===== config.mk =====
export PLATFORM = ihp-sg13g2
export DESIGN_NAME = ram_data_sta_mirror_ctrl
export DESIGN_NICKNAME = d
export VERILOG_FILES = /design/src/rtl/ram_data_sta_mirror_ctrl.sv
export SDC_FILE = /design/constraint.sdc
export NUM_CORES = 1
export LEC_CHECK = 0
export ABC_AREA = 1
export ABC_CLOCK_PERIOD_IN_PS = 1100
export BUFFER_PORTS_ARGS = -buffer_cell sg13g2_buf_2
export CAP_MARGIN = 20
export CORE_MARGIN = 17
export CORE_UTILIZATION = 50
export DETAILED_ROUTE_END_ITERATION = 10
export PLACE_DENSITY = 0.82
export SETUP_SLACK_MARGIN = 0.05
export SYNTH_ARGS = -nofsm -noshare
export SYNTH_HDL_FRONTEND = slang
export SYNTH_SLANG_ARGS = --single-unit

===== constraint.sdc =====
create_clock -name clk -period 1.1 [get_ports clk]
set_input_delay 0.055 -clock clk [delete_from_list [all_inputs] [get_ports clk]]
set_output_delay 0.055 -clock clk [all_outputs]
set_load 0.03 [all_outputs]

===== src/rtl/ram_data_sta_mirror_ctrl.sv =====
// Controller for the ram_data_sta_mirror status RAM: clear sweep, round-robin
// write arbitration between HW and SW requesters, and a forwarding read pipeline.
module ram_data_sta_mirror_ctrl #(
    parameter int ADDR_WIDTH = 4,
    parameter int DATA_WIDTH = 64,
    parameter int RD_LATENCY = 1
) (
    input  logic                  clk,
    input  logic                  rst,
    input  logic                  clr_req,
    output logic                  clr_busy,
    input  logic                  hw_wr_req,
    input  logic [ADDR_WIDTH-1:0] hw_wr_addr,
    input  logic [DATA_WIDTH-1:0] hw_wr_data,
    output logic                  hw_wr_ack,
    input  logic                  sw_wr_req,
    input  logic [ADDR_WIDTH-1:0] sw_wr_addr,
    input  logic [DATA_WIDTH-1:0] sw_wr_data,
    output logic                  sw_wr_ack,
    input  logic                  rd_req,
    input  logic [ADDR_WIDTH-1:0] rd_addr,
    output logic                  rd_ack,
    output logic                  rd_vld,
    output logic [DATA_WIDTH-1:0] rd_data,
    output logic                  ram_wr_en,
    output logic [ADDR_WIDTH-1:0] ram_wr_addr,
    output logic [DATA_WIDTH-1:0] ram_wr_data,
    output logic [ADDR_WIDTH-1:0] ram_rd_addr,
    input  logic [DATA_WIDTH-1:0] ram_rd_data
);

    typedef enum logic {
        CLEAR,
        RUN
    } state_t;

    state_t                state_q, state_d;
    logic [ADDR_WIDTH:0]   clr_cnt_q, clr_cnt_d;
    logic                  last_sw_q, last_sw_d;
    logic                  grant_hw, grant_sw;

    logic                  ram_wr_en_q, ram_wr_en_d;
    logic [ADDR_WIDTH-1:0] ram_wr_addr_q, ram_wr_addr_d;
    logic [DATA_WIDTH-1:0] ram_wr_data_q, ram_wr_data_d;

    logic [ADDR_WIDTH-1:0] ram_rd_addr_q, ram_rd_addr_d;
    logic                  rd_s1_vld_q;
    logic                  fwd_hit;

    logic [RD_LATENCY-1:0] vld_pipe_q;
    logic [RD_LATENCY-1:0] hit_pipe_q;
    logic [DATA_WIDTH-1:0] fwd_pipe_q [RD_LATENCY];

    // Clear sweep, arbitration and write-commit selection. The extra counter
    // bit flags the end of the sweep once the last address has been issued.
    always_comb begin
        state_d       = state_q;
        clr_cnt_d     = clr_cnt_q;
        last_sw_d     = last_sw_q;
        grant_hw      = 1'b0;
        grant_sw      = 1'b0;
        ram_wr_en_d   = 1'b0;
        ram_wr_addr_d = ram_wr_addr_q;
        ram_wr_data_d = ram_wr_data_q;

        case (state_q)
            CLEAR: begin
                ram_wr_en_d   = 1'b1;
                ram_wr_addr_d = clr_cnt_q[ADDR_WIDTH-1:0];
                ram_wr_data_d = '0;
                clr_cnt_d     = clr_cnt_q + 1'b1;
                if (clr_cnt_d[ADDR_WIDTH]) begin
                    state_d = RUN;
                end
            end
            RUN: begin
                if (clr_req) begin
                    state_d   = CLEAR;
                    clr_cnt_d = '0;
                end else if (hw_wr_req && sw_wr_req) begin
                    grant_hw = last_sw_q;
                    grant_sw = !last_sw_q;
                end else begin
                    grant_hw = hw_wr_req;
                    grant_sw = sw_wr_req;
                end

                if (grant_hw) begin
                    ram_wr_en_d   = 1'b1;
                    ram_wr_addr_d = hw_wr_addr;
                    ram_wr_data_d = hw_wr_data;
                    last_sw_d     = 1'b0;
                end else if (grant_sw) begin
                    ram_wr_en_d   = 1'b1;
                    ram_wr_addr_d = sw_wr_addr;
                    ram_wr_data_d = sw_wr_data;
                    last_sw_d     = 1'b1;
                end
            end
            default: begin
                state_d   = CLEAR;
                clr_cnt_d = '0;
            end
        endcase
    end

    assign rd_ack        = rd_req && (state_q == RUN);
    assign ram_rd_addr_d = rd_ack ? rd_addr : ram_rd_addr_q;

    // A write committing to the address the RAM is reading this cycle would
    // return stale data, so capture the write data alongside the read.
    assign fwd_hit = rd_s1_vld_q && ram_wr_en_q && (ram_wr_addr_q == ram_rd_addr_q);

    always_ff @(posedge clk) begin
        if (rst) begin
            state_q       <= CLEAR;
            clr_cnt_q     <= '0;
            last_sw_q     <= 1'b1;
            ram_wr_en_q   <= 1'b0;
            ram_wr_addr_q <= '0;
            ram_wr_data_q <= '0;
            ram_rd_addr_q <= '0;
            rd_s1_vld_q   <= 1'b0;
        end else begin
            state_q       <= state_d;
            clr_cnt_q     <= clr_cnt_d;
            last_sw_q     <= last_sw_d;
            ram_wr_en_q   <= ram_wr_en_d;
            ram_wr_addr_q <= ram_wr_addr_d;
            ram_wr_data_q <= ram_wr_data_d;
            ram_rd_addr_q <= ram_rd_addr_d;
            rd_s1_vld_q   <= rd_ack;
        end
    end

    // Delay line matching the RAM read latency for valid and forwarded data.
    always_ff @(posedge clk) begin
        if (rst) begin
            vld_pipe_q <= '0;
            hit_pipe_q <= '0;
            for (int i = 0; i < RD_LATENCY; i++) begin
                fwd_pipe_q[i] <= '0;
            end
        end else begin
            vld_pipe_q[0] <= rd_s1_vld_q;
            hit_pipe_q[0] <= fwd_hit;
            fwd_pipe_q[0] <= ram_wr_data_q;
            for (int i = 1; i < RD_LATENCY; i++) begin
                vld_pipe_q[i] <= vld_pipe_q[i-1];
                hit_pipe_q[i] <= hit_pipe_q[i-1];
                fwd_pipe_q[i] <= fwd_pipe_q[i-1];
            end
        end
    end

    assign rd_vld  = vld_pipe_q[RD_LATENCY-1];
    assign rd_data = !rd_vld                     ? '0 :
                     hit_pipe_q[RD_LATENCY-1]    ? fwd_pipe_q[RD_LATENCY-1] :
                                                   ram_rd_data;

    assign clr_busy    = (state_q == CLEAR);
    assign hw_wr_ack   = grant_hw;
    assign sw_wr_ack   = grant_sw;
    assign ram_wr_en   = ram_wr_en_q;
    assign ram_wr_addr = ram_wr_addr_q;
    assign ram_wr_data = ram_wr_data_q;
    assign ram_rd_addr = ram_rd_addr_q;

endmodule


**Yosys cells after proc, flatten, opt, wreduce, memory -nomap -nowiden**

Memories as Yosys holds them, arrays and structs flattened.
Cells that the tools add are included.

- $add $sub $neg: 1
- Equality and inequality tests: 3
- Muxes and demuxes: 31
- Bitwise logic cells: 1
- Reduce and logical (&&, ||, !) cells: 8

Operators with widths:

| operator | number |
|---|---|
| 64-bit two-way mux | 5 |
| 64-bit case mux with 2 select lines | 1 |
| 64-bit OR reduction | 1 |
| 1-bit two-way mux | 18 |
| 5-bit case mux with 2 select lines | 1 |
| 4-bit two-way mux | 2 |
| 4-bit case mux with 2 select lines | 1 |
| 5-bit by 1-bit adder with 5-bit output (second input constant) | 1 |
| 5-bit two-way mux | 1 |
| 4-bit equality test | 1 |
| 1-bit logical AND | 4 |
| 1-bit case mux with 2 select lines | 2 |
| 3-bit by 1-bit != test with 1-bit output (second input constant) | 1 |
| 2-bit != test (second input constant) | 1 |
| 2-bit AND reduction | 1 |
| 2-bit nonzero test | 1 |
| 1-bit zero test | 1 |
| 1-bit NOT | 1 |

- Register bits after elaboration: 83
- Memory bits (writable): 64
- Output and inout port bits: 142
- Logic and storage cells: 55
- Memories: 1

Memories:

| name | words | bits a word | read ports | clocked after Yosys merged registers in | wr ports | RTL line | text |
|---|---|---|---|---|---|---|---|
| fwd_pipe_q | 1 | 64 | 1 | 0 | 1 | 52 | `logic [DATA_WIDTH-1:0] fwd_pipe_q [RD_LATENCY];` |

**Logic depth before layout (Yosys ltp)**

Gate-level depths: netlist (run 1).

- Depth after elaboration: 7
- Depth in mapped cells: 9
- Gate-level depth less buffers: 8

**Worst setup path after synthesis (run 1)**

Ideal clock, no wire load.

- Path type: register to register
- Start: register last_sw_q
- End: register last_sw_q
- Arrival time: 0.860 ns
- Required time: 0.982 ns
- Setup slack: 0.122 ns
- Stages on the path, launching flop included: 8
- Buffers on the path: 2
- Path through: dfrbpq_1 > nand2_1 > nand3_1 > buf_4 > buf_2 > nor2_1 > o21ai_1 > nand2_1

- Cells in the longest elaborated chain, start to end: 6

Ends and longest elaborated chain:

| what | RTL line | text |
|---|---|---|
| from (decl) | 39 | `logic last_sw_q, last_sw_d;` |
| from (signal assigned) | 127 | `last_sw_q <= last_sw_d;` |
| 1-bit zero test | 82 | `grant_sw = !last_sw_q;` |
| 1-bit two-way mux | 80 | `end else if (hw_wr_req && sw_wr_req) begin` |
| 1-bit two-way mux | 77 | `if (clr_req) begin` |
| 1-bit two-way mux | 66 | `case (state_q)` |
| 2-bit nonzero test (no line) | -- |  |
| 2-bit AND reduction (no line) | -- |  |

Parallel ways exist; a longest one is shown, timed or not. The select of a mux whose other input is x is not followed.
A chain may end at the register's enable or synchronous reset.

**Worst setup path in the final report (run 1)**

- Start: register hit_pipe_q
- End: output rd_data[47]

- Cells in the longest elaborated chain, start to end: 2

Ends and longest elaborated chain:

| what | RTL line | text |
|---|---|---|
| from (decl) | 51 | `logic [RD_LATENCY-1:0] hit_pipe_q;` |
| from (signal, indexed assignment) | 150 | `hit_pipe_q[i] <= hit_pipe_q[i-1];` |
| 64-bit two-way mux | 158 | `hit_pipe_q[RD_LATENCY-1] ? fwd_pipe_q[RD_LATENCY-1] :` |
| 64-bit two-way mux | 157 | `assign rd_data = !rd_vld ? '0 :` |
| to (decl) | 24 | `output logic [DATA_WIDTH-1:0] rd_data,` |

Every way passes these cells.

==> results of run 1 <==
## placed cells by master, fill, tap and decap left out
cell type	n
buf_2	334
a21oi_1	48
dfrbpq_2	4
dlygate4sd3_1	142
nor4_1	1
nand2_2	18
xor2_1	1
nor2_2	123
xnor2_1	1
buf_8	114
nand3b_1	2
buf_4	23
nor2_1	91
o21ai_1	72
nand2b_1	1
inv_4	3
buf_16	40
nand2_1	85
tiehi	147
nand3_1	3
nor2b_2	45
inv_2	3
buf_1	32
a22oi_1	5
inv_1	153
dfrbpq_1	143
a21oi_2	88
nor2b_1	22
## repair_timing
| action | in CTS | in global routing |
|---|---|---|
| hold buffers | 142 | 0 |
| gates resized for setup | 111 | 375 |
| setup buffers | 4 | 29 |
| setup endpoints to repair | 102 | 137 |
| pin swaps | 15 | 73 |
| cloned | 0 | 0 |
| endpoints found under the hold margin | 80 | 0 |
## metrics by stage
step | hold WS, ps | setup TNS (ps) | area [µm²] | utilization
detailed placement | 263 | -4.57 | 18600 | 0.667
CTS | 58.4 | -2000 | 23200 | 0.829
floorplan | 193 | 0 | 15300 | -
finish | 127 | -4370 | 25700 | 0.919
global route | 150 | -11770 | 25700 | 0.919
global placement | 255 | 0 | 18600 | 0.667
## layer usage
metal | track usage | share of wire | up-vias
Metal1 | - | - | 4485
Metal2 | 0.428 | 0.49 | 5076
Metal3 | 0.204 | 0.35 | 1058
Metal4 | 0.0297 | 0.16 | 16
Metal5 | 0 | 0.0014 | -
## worst min-delay path, delay by kind of cell
kind            cells  cell delay (ps)
simple gates        4              250
compound gates      1               90
buf+inv             1               60
## flip-flops by register name, indices dropped and copies added (netlist names), 4 cells and up
name	count
ram_wr_addr	4
fwd_pipe_q	64
ram_wr_data	64
ram_rd_addr	4
clr_cnt_q	5
## Yosys cell counts
| library cell | n | area share |
|---|---|---|
| a21oi_1 | 87 | 0.055 |
| a21oi_2 | 49 | 0.050 |
| a22oi_1 | 5 | 0.0038 |
| buf_1 | 22 | 0.011 |
| buf_16 | 6 | 0.019 |
| buf_2 | 14 | 0.0089 |
| buf_4 | 8 | 0.0082 |
| buf_8 | 12 | 0.020 |
| dfrbpq_1 | 147 | 0.51 |
| inv_1 | 142 | 0.054 |
| inv_2 | 2 | 0.0010 |
| inv_4 | 2 | 0.0015 |
| nand2_1 | 98 | 0.050 |
| nand2_2 | 5 | 0.0038 |
| nand2b_1 | 1 | 0.00064 |
| nand3_1 | 3 | 0.0019 |
| nand3b_1 | 2 | 0.0018 |
| nor2_1 | 208 | 0.11 |
| nor2_2 | 6 | 0.0046 |
| nor2b_1 | 67 | 0.043 |
| nor4_1 | 1 | 0.00076 |
| o21ai_1 | 72 | 0.046 |
| tiehi | 1 | 0.00051 |
| xnor2_1 | 1 | 0.0010 |
| xor2_1 | 1 | 0.0010 |
## power by group
part           total, µW  internal (µW)  switching [µW]
Clock               6470           4350            2120
Sequential          7260           7250            9.96
Combinational       1110            674             435
Total              14800          12300            2570
## kinds of logic (layout without fill, tap and decap cells)
family	after synthesis	after routing	synth area share
other	1	147	0.000510
AO/OA/AOI/OAI	213	213	0.155
XOR/XNOR	2	2	0.00204
flip-flops	147	147	0.506
buffers and inverters	208	844	0.124
AND/OR/NAND/NOR	391	391	0.212
## final cells by class
cell class                 count  area (µm²)
timing repair buffer         636        8910
multi-input combinational    606        6110
inverter                     146         816
sequential                   147        7210
clock buffer                  49        1500
tie                          147        1070
clock inverter                13        70.8
fill                         599        2260
## worst max-delay path by stage
stage	endpoint	cells past startpoint	slack, ps	startpoint
floorplan	last_sw_q	7	120	last_sw_q
detailed placement	ram_wr_data[62]	8	-5	last_sw_q
finish	rd_data[47]	6	-150	hit_pipe_q
global placement	ram_wr_data[3]	10	60	last_sw_q
global route	rd_data[63]	6	-230	hit_pipe_q
CTS	rd_data[36]	6	-70	hit_pipe_q
==> impl_metrics.yaml, run 1 <==
outcome:
  status: "finished, violations left"
  violations: "max-fanout violations, negative setup slack"
worst_setup_path:
  cp_num_buf_inv: 4
  critPathMaxStageDelay_ps: 200
  r2r_cells: 10
  worst-endpoint-arrival_ps: 1200
  crit_top_cell: "buf_8"
  crit_type: "reg -> out"
  slowest_stage: "dfrbpq_2"
  r2r_slack_ps: -90
  start_kind: "register"
  crit-reg2reg-launch: "last_sw_q"
  cp_top_family: "buffers and inverters"
  worstPathCellList: "buf_8 -> buf_8 -> buf_16 -> o21ai_1 -> a21oi_1 -> buf_4"
  endpoint_kind: "primary output"
  worstPathRequired_ps: 1040
  path_max_fanout: 8
  r2r-end: "ram_wr_data[7]"
hold_path:
  hold_end: "ram_wr_addr[0]"
  hold_start: "sw_wr_addr[0]"
  worstHoldPathType: "in -> reg"
  whs_path_depth: 6
timing:
  fin_crit_sh: 1.14
  setup_violations: 97
  period_needed_ps: 1250
  relSlewSlack: 0.908
  worst_slew_pin_slew_ps: 232
  drv_fanout: 1
  finalMaxSlewViolations: 0
  rsz0062_at_grt: "true"
  hold_violations: 0
  max_freq_mhz: 799
  skew_ps: 10.3
  fin_ws_ps: -151
job:
  cap_viol_max_count: 0
synthesis:
  synth_area_per_cell_um2: 14.8
  syn_area_um2: 14200
  yosysUniqueCellTypes: 25
  yosysSeqAreaShare: 0.506
  ys_seq_elements: 147
  yosys_warnings: 1
  postSynthCellCount: 962
clock_network:
  cts_tree: "built"
  root_buffer: "buf_8"
  cts-buffers-inserted: 49
  cts_max_path_buffers: 3
  clk_latency_ps: 380
  cts_sinks: 147
  cts_max_level: 5
  clkTransAtPathRegs_ps: 30
route:
  vias_per_cell: 6.10
  drc: 0
  firstDrtPassIters: 7
  wirelength_um: 61800
  first_iter_violations: 1398
  vias: 10600
  wl_metal2_um: 30000
  metal4_length_um: 9840
  wire_per_inst_um: 35.5
  antenna_left: 0
  metal3_length_um: 21900
die:
  core_area_um2: 27900
  taps: 0
  start_util: 0.509
  die_w_um: 203
  placementRows: 44
  die_y_um: 203
  die-area_um2: 41100
  ioPinCount: 352
power:
  ir_drop_v: 0.00997
  pwr_density_cell_nw_per_um2: 578
  power.total_uw: 14800
  p_leak_uw: 0.494
finish:
  layoutNonFillerInstCount: 1744
  num_antenna_cells: 0
  nets: 1943
  syn_to_final_growth_pct: 80.5
  drive_gt1_frac: 0.456
global_route:
  antenna_found_initial: 0
  overflow: 0
  grt_pass1_wl_um: 72400
  first_global_vias: 9338
  grt_use_total: 0.158
  grt_max_degree: 17
placed_design:
  dp.cells: 1510
  dp_slack_ps: -4.57
  dp_hpwl_um: 30400
  gp_congestion: 0.601
  port_buffers: 351
Note: power is estimated with default switching activity, not from simulation.
==> run 2: changes to the inputs <==
--- a/config.mk
+++ b/config.mk
@@ -5,14 +5,15 @@
 export SDC_FILE = /design/constraint.sdc
 export NUM_CORES = 1
 export LEC_CHECK = 0
-export ABC_AREA = 1
 export ABC_CLOCK_PERIOD_IN_PS = 1100
 export BUFFER_PORTS_ARGS = -buffer_cell sg13g2_buf_2
 export CAP_MARGIN = 20
 export CORE_MARGIN = 17
 export CORE_UTILIZATION = 50
 export DETAILED_ROUTE_END_ITERATION = 10
-export PLACE_DENSITY = 0.82
+export HOLD_SLACK_MARGIN = 0.05
+export PLACE_DENSITY = 0.83
+export REMOVE_ABC_BUFFERS = 1
 export SETUP_SLACK_MARGIN = 0.05
 export SYNTH_ARGS = -nofsm -noshare
 export SYNTH_HDL_FRONTEND = slang
==> run 2 against run 1 <==
Net effect: the flow still finishes with violations (max-fanout violations, negative setup slack); wire length shrank 9.3%; clock power is essentially flat; setup slack gained 10 ps; non-clock buffer count grew 17; critical path type unchanged; largest power group unchanged; highest routed layer unchanged.
==> impl_metrics.yaml, run 2 <==
synthesis:
  synth_area_leaders: "dfrbpq_1 52%, o21ai_1 9.3%, mux2_1 8.4%"
  yosysSeqAreaShare: 0.519
  synthMostInstantiatedCell: "dfrbpq_1"
  synth.mux.area_fraction: 0.0837
  syn_area_um2: 13900
  yosys_warnings: 1
  yosys-top-cells-count: "147 x dfrbpq_1, 142 x o21ai_1, 83 x a21oi_1"
  yosys.area_share.simple: 0.172
  synth_compound_area_frac: 0.149
  dominantRegCellSynth: "dfrbpq_1"
  yosysUniqueCellTypes: 30
  yosysTopAreaCell: "dfrbpq_1"
  synth_top_area_frac: 0.519
  synth_area_per_cell_um2: 18.2
  synth_xor_area_frac: 0.00523
  synth_comb_area_leader: "simple AND/OR/NAND/NOR gates"
  ys_seq_elements: 147
  postSynthCellCount: 763
clock_network:
  clk_latency_ps: 370
  cts_sinks: 147
  cts_max_path_buffers: 3
  cts_max_level: 5
  clkTransAtPathRegs_ps: 30
  cts-buffers-inserted: 49
  root_buffer: "buf_8"
  cts_tree: "built"
worst_setup_path:
  r2r_cells: 7
  start_kind: "register"
  r2r_slack_ps: -20
  setup.worst_path.start: "hit_pipe_q"
  crit-reg2reg-launch: "last_sw_q"
  endpoint_kind: "primary output"
  r2r-end: "ram_wr_data[15]"
  crit_type: "reg -> out"
  worst-endpoint-arrival_ps: 1190
  path_max_fanout: 8
  crit_end: "rd_data[42]"
  worstPathRequired_ps: 1040
hold_path:
  worstHoldPathType: "in -> reg"
timing:
  fin_hold_ws_ps: 100
  fin_crit_sh: 1.13
  worst_slew_pin_slew_ps: 235
  finalMaxSlewViolations: 0
  relSlewSlack: 0.906
  rsz0062_at_grt: "true"
  drv_fanout: 1
  max_freq_mhz: 806
  setup_violations: 69
  skew_ps: 7.44
  fin_ws_ps: -141
  hold_violations: 0
  period_needed_ps: 1240
power:
  ir_drop_v: 0.0113
  power.switching_uw: 2650
  pwr-share-seq: 0.484
  p_int_uw: 12300
  p_clk_frac: 0.430
  p_leak_uw: 0.504
  pwr_density_cell_nw_per_um2: 632
  switching_share: 0.177
  power_frac_comb: 0.086
  power.total_uw: 15000
die:
  die_y_um: 201
  ioPinCount: 352
  core_area_um2: 27000
  die-area_um2: 40200
  placementRows: 43
  die_w_um: 201
  start_util: 0.514
  taps: 0
placed_design:
  gp_congestion: 0.586
  place_area_um2: 18400
  port_buffers: 351
  dp_hpwl_um: 30600
  dp_slack_ps: 48.8
route:
  vias_per_cell: 6.26
  firstDrtPassIters: 5
  wirelength_um: 56100
  vias: 9710
  antenna_left: 0
  first_iter_violations: 1027
  drc: 0
  wire_per_inst_um: 36.1
global_route:
  grt_pass1_wl_um: 74400
  grt_use_total: 0.167
  antenna_found_initial: 0
  overflow: 0
  grt_max_degree: 17
  first_global_vias: 9109
outcome:
  violations: "max-fanout violations, negative setup slack"
  status: "finished, violations left"
job:
  cap_viol_max_count: 0
finish:
  nets: 1751
  nFillCells: 699
  post-route-util: 0.879
  design_area_um2: 23700
  num_antenna_cells: 0
  drive_gt1_frac: 0.318
  layout_common_cells: "320 x buf_2, 147 x tiehi, 144 x dlygate4sd3_1"
  final_common_cell: "buf_2"
  syn_to_final_growth_pct: 71.0
[run 2: changes by cell type after synthesis, sizes merged, moves of 5 or more]
cell    delta
nand4      +5
inv      -138
nand2     -89
a21oi     -53
buf       +10
mux2      +64
nor2     -204
and2      +66
o21ai     +70
nand3b    +62
[run 2: worst max-delay path: stages (launching register included)]
cell and delay [ps]:
dfrbpq_2 210, buf_8 110, buf_8 100, mux2_1 150, and2_1 120, buf_4 130
[run 2: cell families after synthesis]
group / count (synthesis)
and+or+nand+nor: 239
muxes: 64
buffers and inverters: 80
other: 1
DFF: 147
AOI/OAI and AO/OA: 227
xor gates and xnor gates: 5
[run 2: what timing repair did]
action                     in CTS  in global routing
hold endpoints to repair       80                  0
hold buffers                  144                  0
setup buffers                  22                 17
resized for setup             100                 73
pin swaps                       5                 22
setup endpoints to repair      75                126
[run 2: per-stage QoR]
stage          cells  TNS [ps]
3_3_place_gp    1312         0
2_1_floorplan    837   -107840
4_1_cts         1539     -5630
3_5_place_dp    1313         0
5_1_grt         1552    -10860
6_report        1552     -5780
[run 2: layout make-up]
class	count	area (µm²)	area share
Timing Repair Buffer	653	8100	0.341
Sequential cell	147	7210	0.304
Multi-Input combinational cell	535	5730	0.242
Clock buffer	49	1500	0.0634
Tie cell	147	1070	0.0450
Clock inverter	13	70.8	0.00298
Inverter	8	50.8	0.00214
[run 2: worst min-delay path by stage]
stage	from	endpoint	slack (ps)	depth (start not counted)
after detailed placement	rd_addr[2]	ram_rd_addr[2]	240	3
after CTS	sw_wr_req	ram_wr_addr[1]	60	5
final	sw_wr_req	ram_wr_addr[0]	100	5
after global placement	rd_addr[3]	ram_rd_addr[3]	230	3
after floorplan	rst	clr_cnt_q[1]	110	1
after global routing	sw_wr_req	ram_wr_addr[0]	100	5
[run 2: routing by layer]
| layer | wire, µm | track usage |
|---|---|---|
| Metal5 | 45 | 0 |
| Metal4 | 6980 | 0.0256 |
| Metal3 | 20900 | 0.227 |
| Metal2 | 28100 | 0.443 |
[run 2: power groups by stage]
stage	clock network, µW	logic [µW]	registers, µW
floorplan	0	289	7320
global placement	0	709	7320
detailed placement	0	727	7320
CTS	6300	1080	7260
global route	6700	1350	7260
finish	6450	1290	7260
==> run 3: changes to the inputs <==
--- a/config.mk
+++ b/config.mk
@@ -5,14 +5,15 @@
 export SDC_FILE = /design/constraint.sdc
 export NUM_CORES = 1
 export LEC_CHECK = 0
-export ABC_CLOCK_PERIOD_IN_PS = 1100
+export ABC_AREA = 1
+export ABC_CLOCK_PERIOD_IN_PS = 1300
 export BUFFER_PORTS_ARGS = -buffer_cell sg13g2_buf_2
 export CAP_MARGIN = 20
 export CORE_MARGIN = 17
 export CORE_UTILIZATION = 50
 export DETAILED_ROUTE_END_ITERATION = 10
 export HOLD_SLACK_MARGIN = 0.05
-export PLACE_DENSITY = 0.83
+export PLACE_DENSITY = 0.82
 export REMOVE_ABC_BUFFERS = 1
 export SETUP_SLACK_MARGIN = 0.05
 export SYNTH_ARGS = -nofsm -noshare
==> constraint.sdc (replaced) <==
create_clock -name clk -period 1.3 [get_ports clk]
set_input_delay 0.065 -clock clk [delete_from_list [all_inputs] [get_ports clk]]
set_output_delay 0.065 -clock clk [all_outputs]
set_load 0.03 [all_outputs]
==> run 3 against run 2 <==
Net effect: the flow still finishes with violations (max-fanout violations, negative setup slack); critical endpoint is now rd_data[27]; critical path type unchanged; first-iteration DRC count shrank 14%; sequential cell count is the same; via count grew 0.53%.
==> impl_metrics.yaml, run 3 (synthesis gave the netlist of run 1 again) <==
power:
  pwr_density_cell_nw_per_um2: 531
  ir_drop_v: 0.0124
  power.total_uw: 12300
  p_leak_uw: 0.556
worst_setup_path:
  path_max_fanout: 8
  r2r_cells: 9
  setup.worst_path.start: "hit_pipe_q"
  crit-reg2reg-launch: "last_sw_q"
  worst-endpoint-arrival_ps: 1240
  start_kind: "register"
  r2r_slack_ps: 60
  endpoint_kind: "primary output"
  worstPathRequired_ps: 1240
  crit_type: "reg -> out"
  r2r-end: "ram_wr_data[57]"
die:
  placementRows: 44
  start_util: 0.509
  die_y_um: 203
  die_w_um: 203
  ioPinCount: 352
  core_area_um2: 27900
  taps: 0
  die-area_um2: 41100
route:
  vias_per_cell: 5.69
  firstDrtPassIters: 5
  antenna_left: 0
  vias: 9761
  wire_per_inst_um: 30.6
  wirelength_um: 52400
  drc: 0
  first_iter_violations: 880
outcome:
  violations: "max-fanout violations, negative setup slack"
  status: "finished, violations left"
finish:
  regArea_um2: 7200
  layout_common_cells: "363 x buf_2, 207 x nor2_1, 155 x inv_1"
  nets: 1914
  syn_to_final_growth_pct: 63.1
  num_antenna_cells: 0
  multiInputGateArea_um2: 5310
  final_common_cell: "buf_2"
  nFillCells: 913
  post-route-util: 0.831
  drive_gt1_frac: 0.311
clock_network:
  clkTransAtPathRegs_ps: 30
  cts_max_path_buffers: 3
  cts_sinks: 147
  clk_latency_ps: 370
  root_buffer: "buf_8"
  cts-buffers-inserted: 49
  cts_max_level: 5
  cts_tree: "built"
timing:
  setup_violations: 1
  fin_hold_ws_ps: 184
  drv_fanout: 1
  finalMaxSlewViolations: 0
  period_needed_ps: 1300
  fin_crit_sh: 1.00
  max_freq_mhz: 767
  hold_violations: 0
  fin_ws_ps: -3.88
  rsz0062_at_grt: "true"
  skew_ps: 9.01
  relSlewSlack: 0.911
  worst_slew_pin_slew_ps: 224
hold_path:
  hold_start: "hw_wr_req"
  whs_path_depth: 7
  hold_end: "ram_wr_addr[0]"
  worstHoldPathType: "in -> reg"
global_route:
  grt_pass1_wl_um: 69100
  grt_use_total: 0.149
  grt_max_degree: 17
  antenna_found_initial: 0
  first_global_vias: 8851
  overflow: 0
placed_design:
  gp_congestion: 0.596
  dp_hpwl_um: 30400
  port_buffers: 351
job:
  cap_viol_max_count: 0
[run 3: changes by cell type in the layout (fill, tap and decap cells not counted), sizes merged, moves of 62 or more]
cell / before / now
mux2: 64 / 0
nor2: 10 / 214
o21ai: 142 / 72
nand3b: 64 / 2
inv: 21 / 159
nand2: 14 / 103
and2: 66 / 0
[run 3: final cells by class]
class,count,share of cell area
multi-input combinational,606,0.228
clock inverter,13,0.00305
clock buffer,49,0.0648
sequential,147,0.310
timing repair buffer,607,0.313
inverter,146,0.0348
tie,147,0.0459
[run 3: worst max-delay path: stages (launching register included)]
cell      delay (ps)
dfrbpq_2         230
buf_16           110
buf_16            80
buf_16            70
o21ai_1           80
a21oi_1          130
buf_2            170
[run 3: repair_timing]
item,in CTS,in global routing
gates resized for setup,18,90
endpoints found under the setup margin,43,81
pin swaps,0,12
hold endpoints to repair,81,0
setup buffers,1,5
hold buffers,143,0
[run 3: worst max path at each step]
stage	slack, ps	cells past startpoint	end
finish	-4	6	rd_data[27]
detailed placement	150	9	ram_wr_data[35]
global route	-40	5	rd_data[27]
floorplan	-1490	5	ram_wr_data[34]
CTS	50	5	rd_data[42]
global placement	180	9	ram_wr_data[57]
[run 3: per-layer routing]
metal,up-vias,track usage,wire length (µm)
Metal1,4429,-,-
Metal3,773,0.198,19200
Metal5,-,0,61
Metal4,11,0.0160,6050
Metal2,4548,0.412,27100
[run 3: through the flow]
stage / TNS (ps) / instances / setup WS (ps) / area [µm²]
after detailed placement: 0 / 1504 / 146 / 18500
after floorplan: -142390 / 1046 / -1490 / 14300
after global routing: -275 / 1715 / -42.4 / 23200
final: -3.88 / 1715 / -3.88 / 23200
after CTS: 0 / 1710 / 50.0 / 22400
after global placement: 0 / 1504 / 177 / 18500
[run 3: power by group]
| part | total, µW | switching (µW) | internal (µW) |
|---|---|---|---|
| Sequential | 6140 | 8.76 | 6140 |
| Combinational | 795 | 314 | 480 |
| Clock | 5400 | 1720 | 3680 |
| Total | 12300 | 2050 | 10300 |
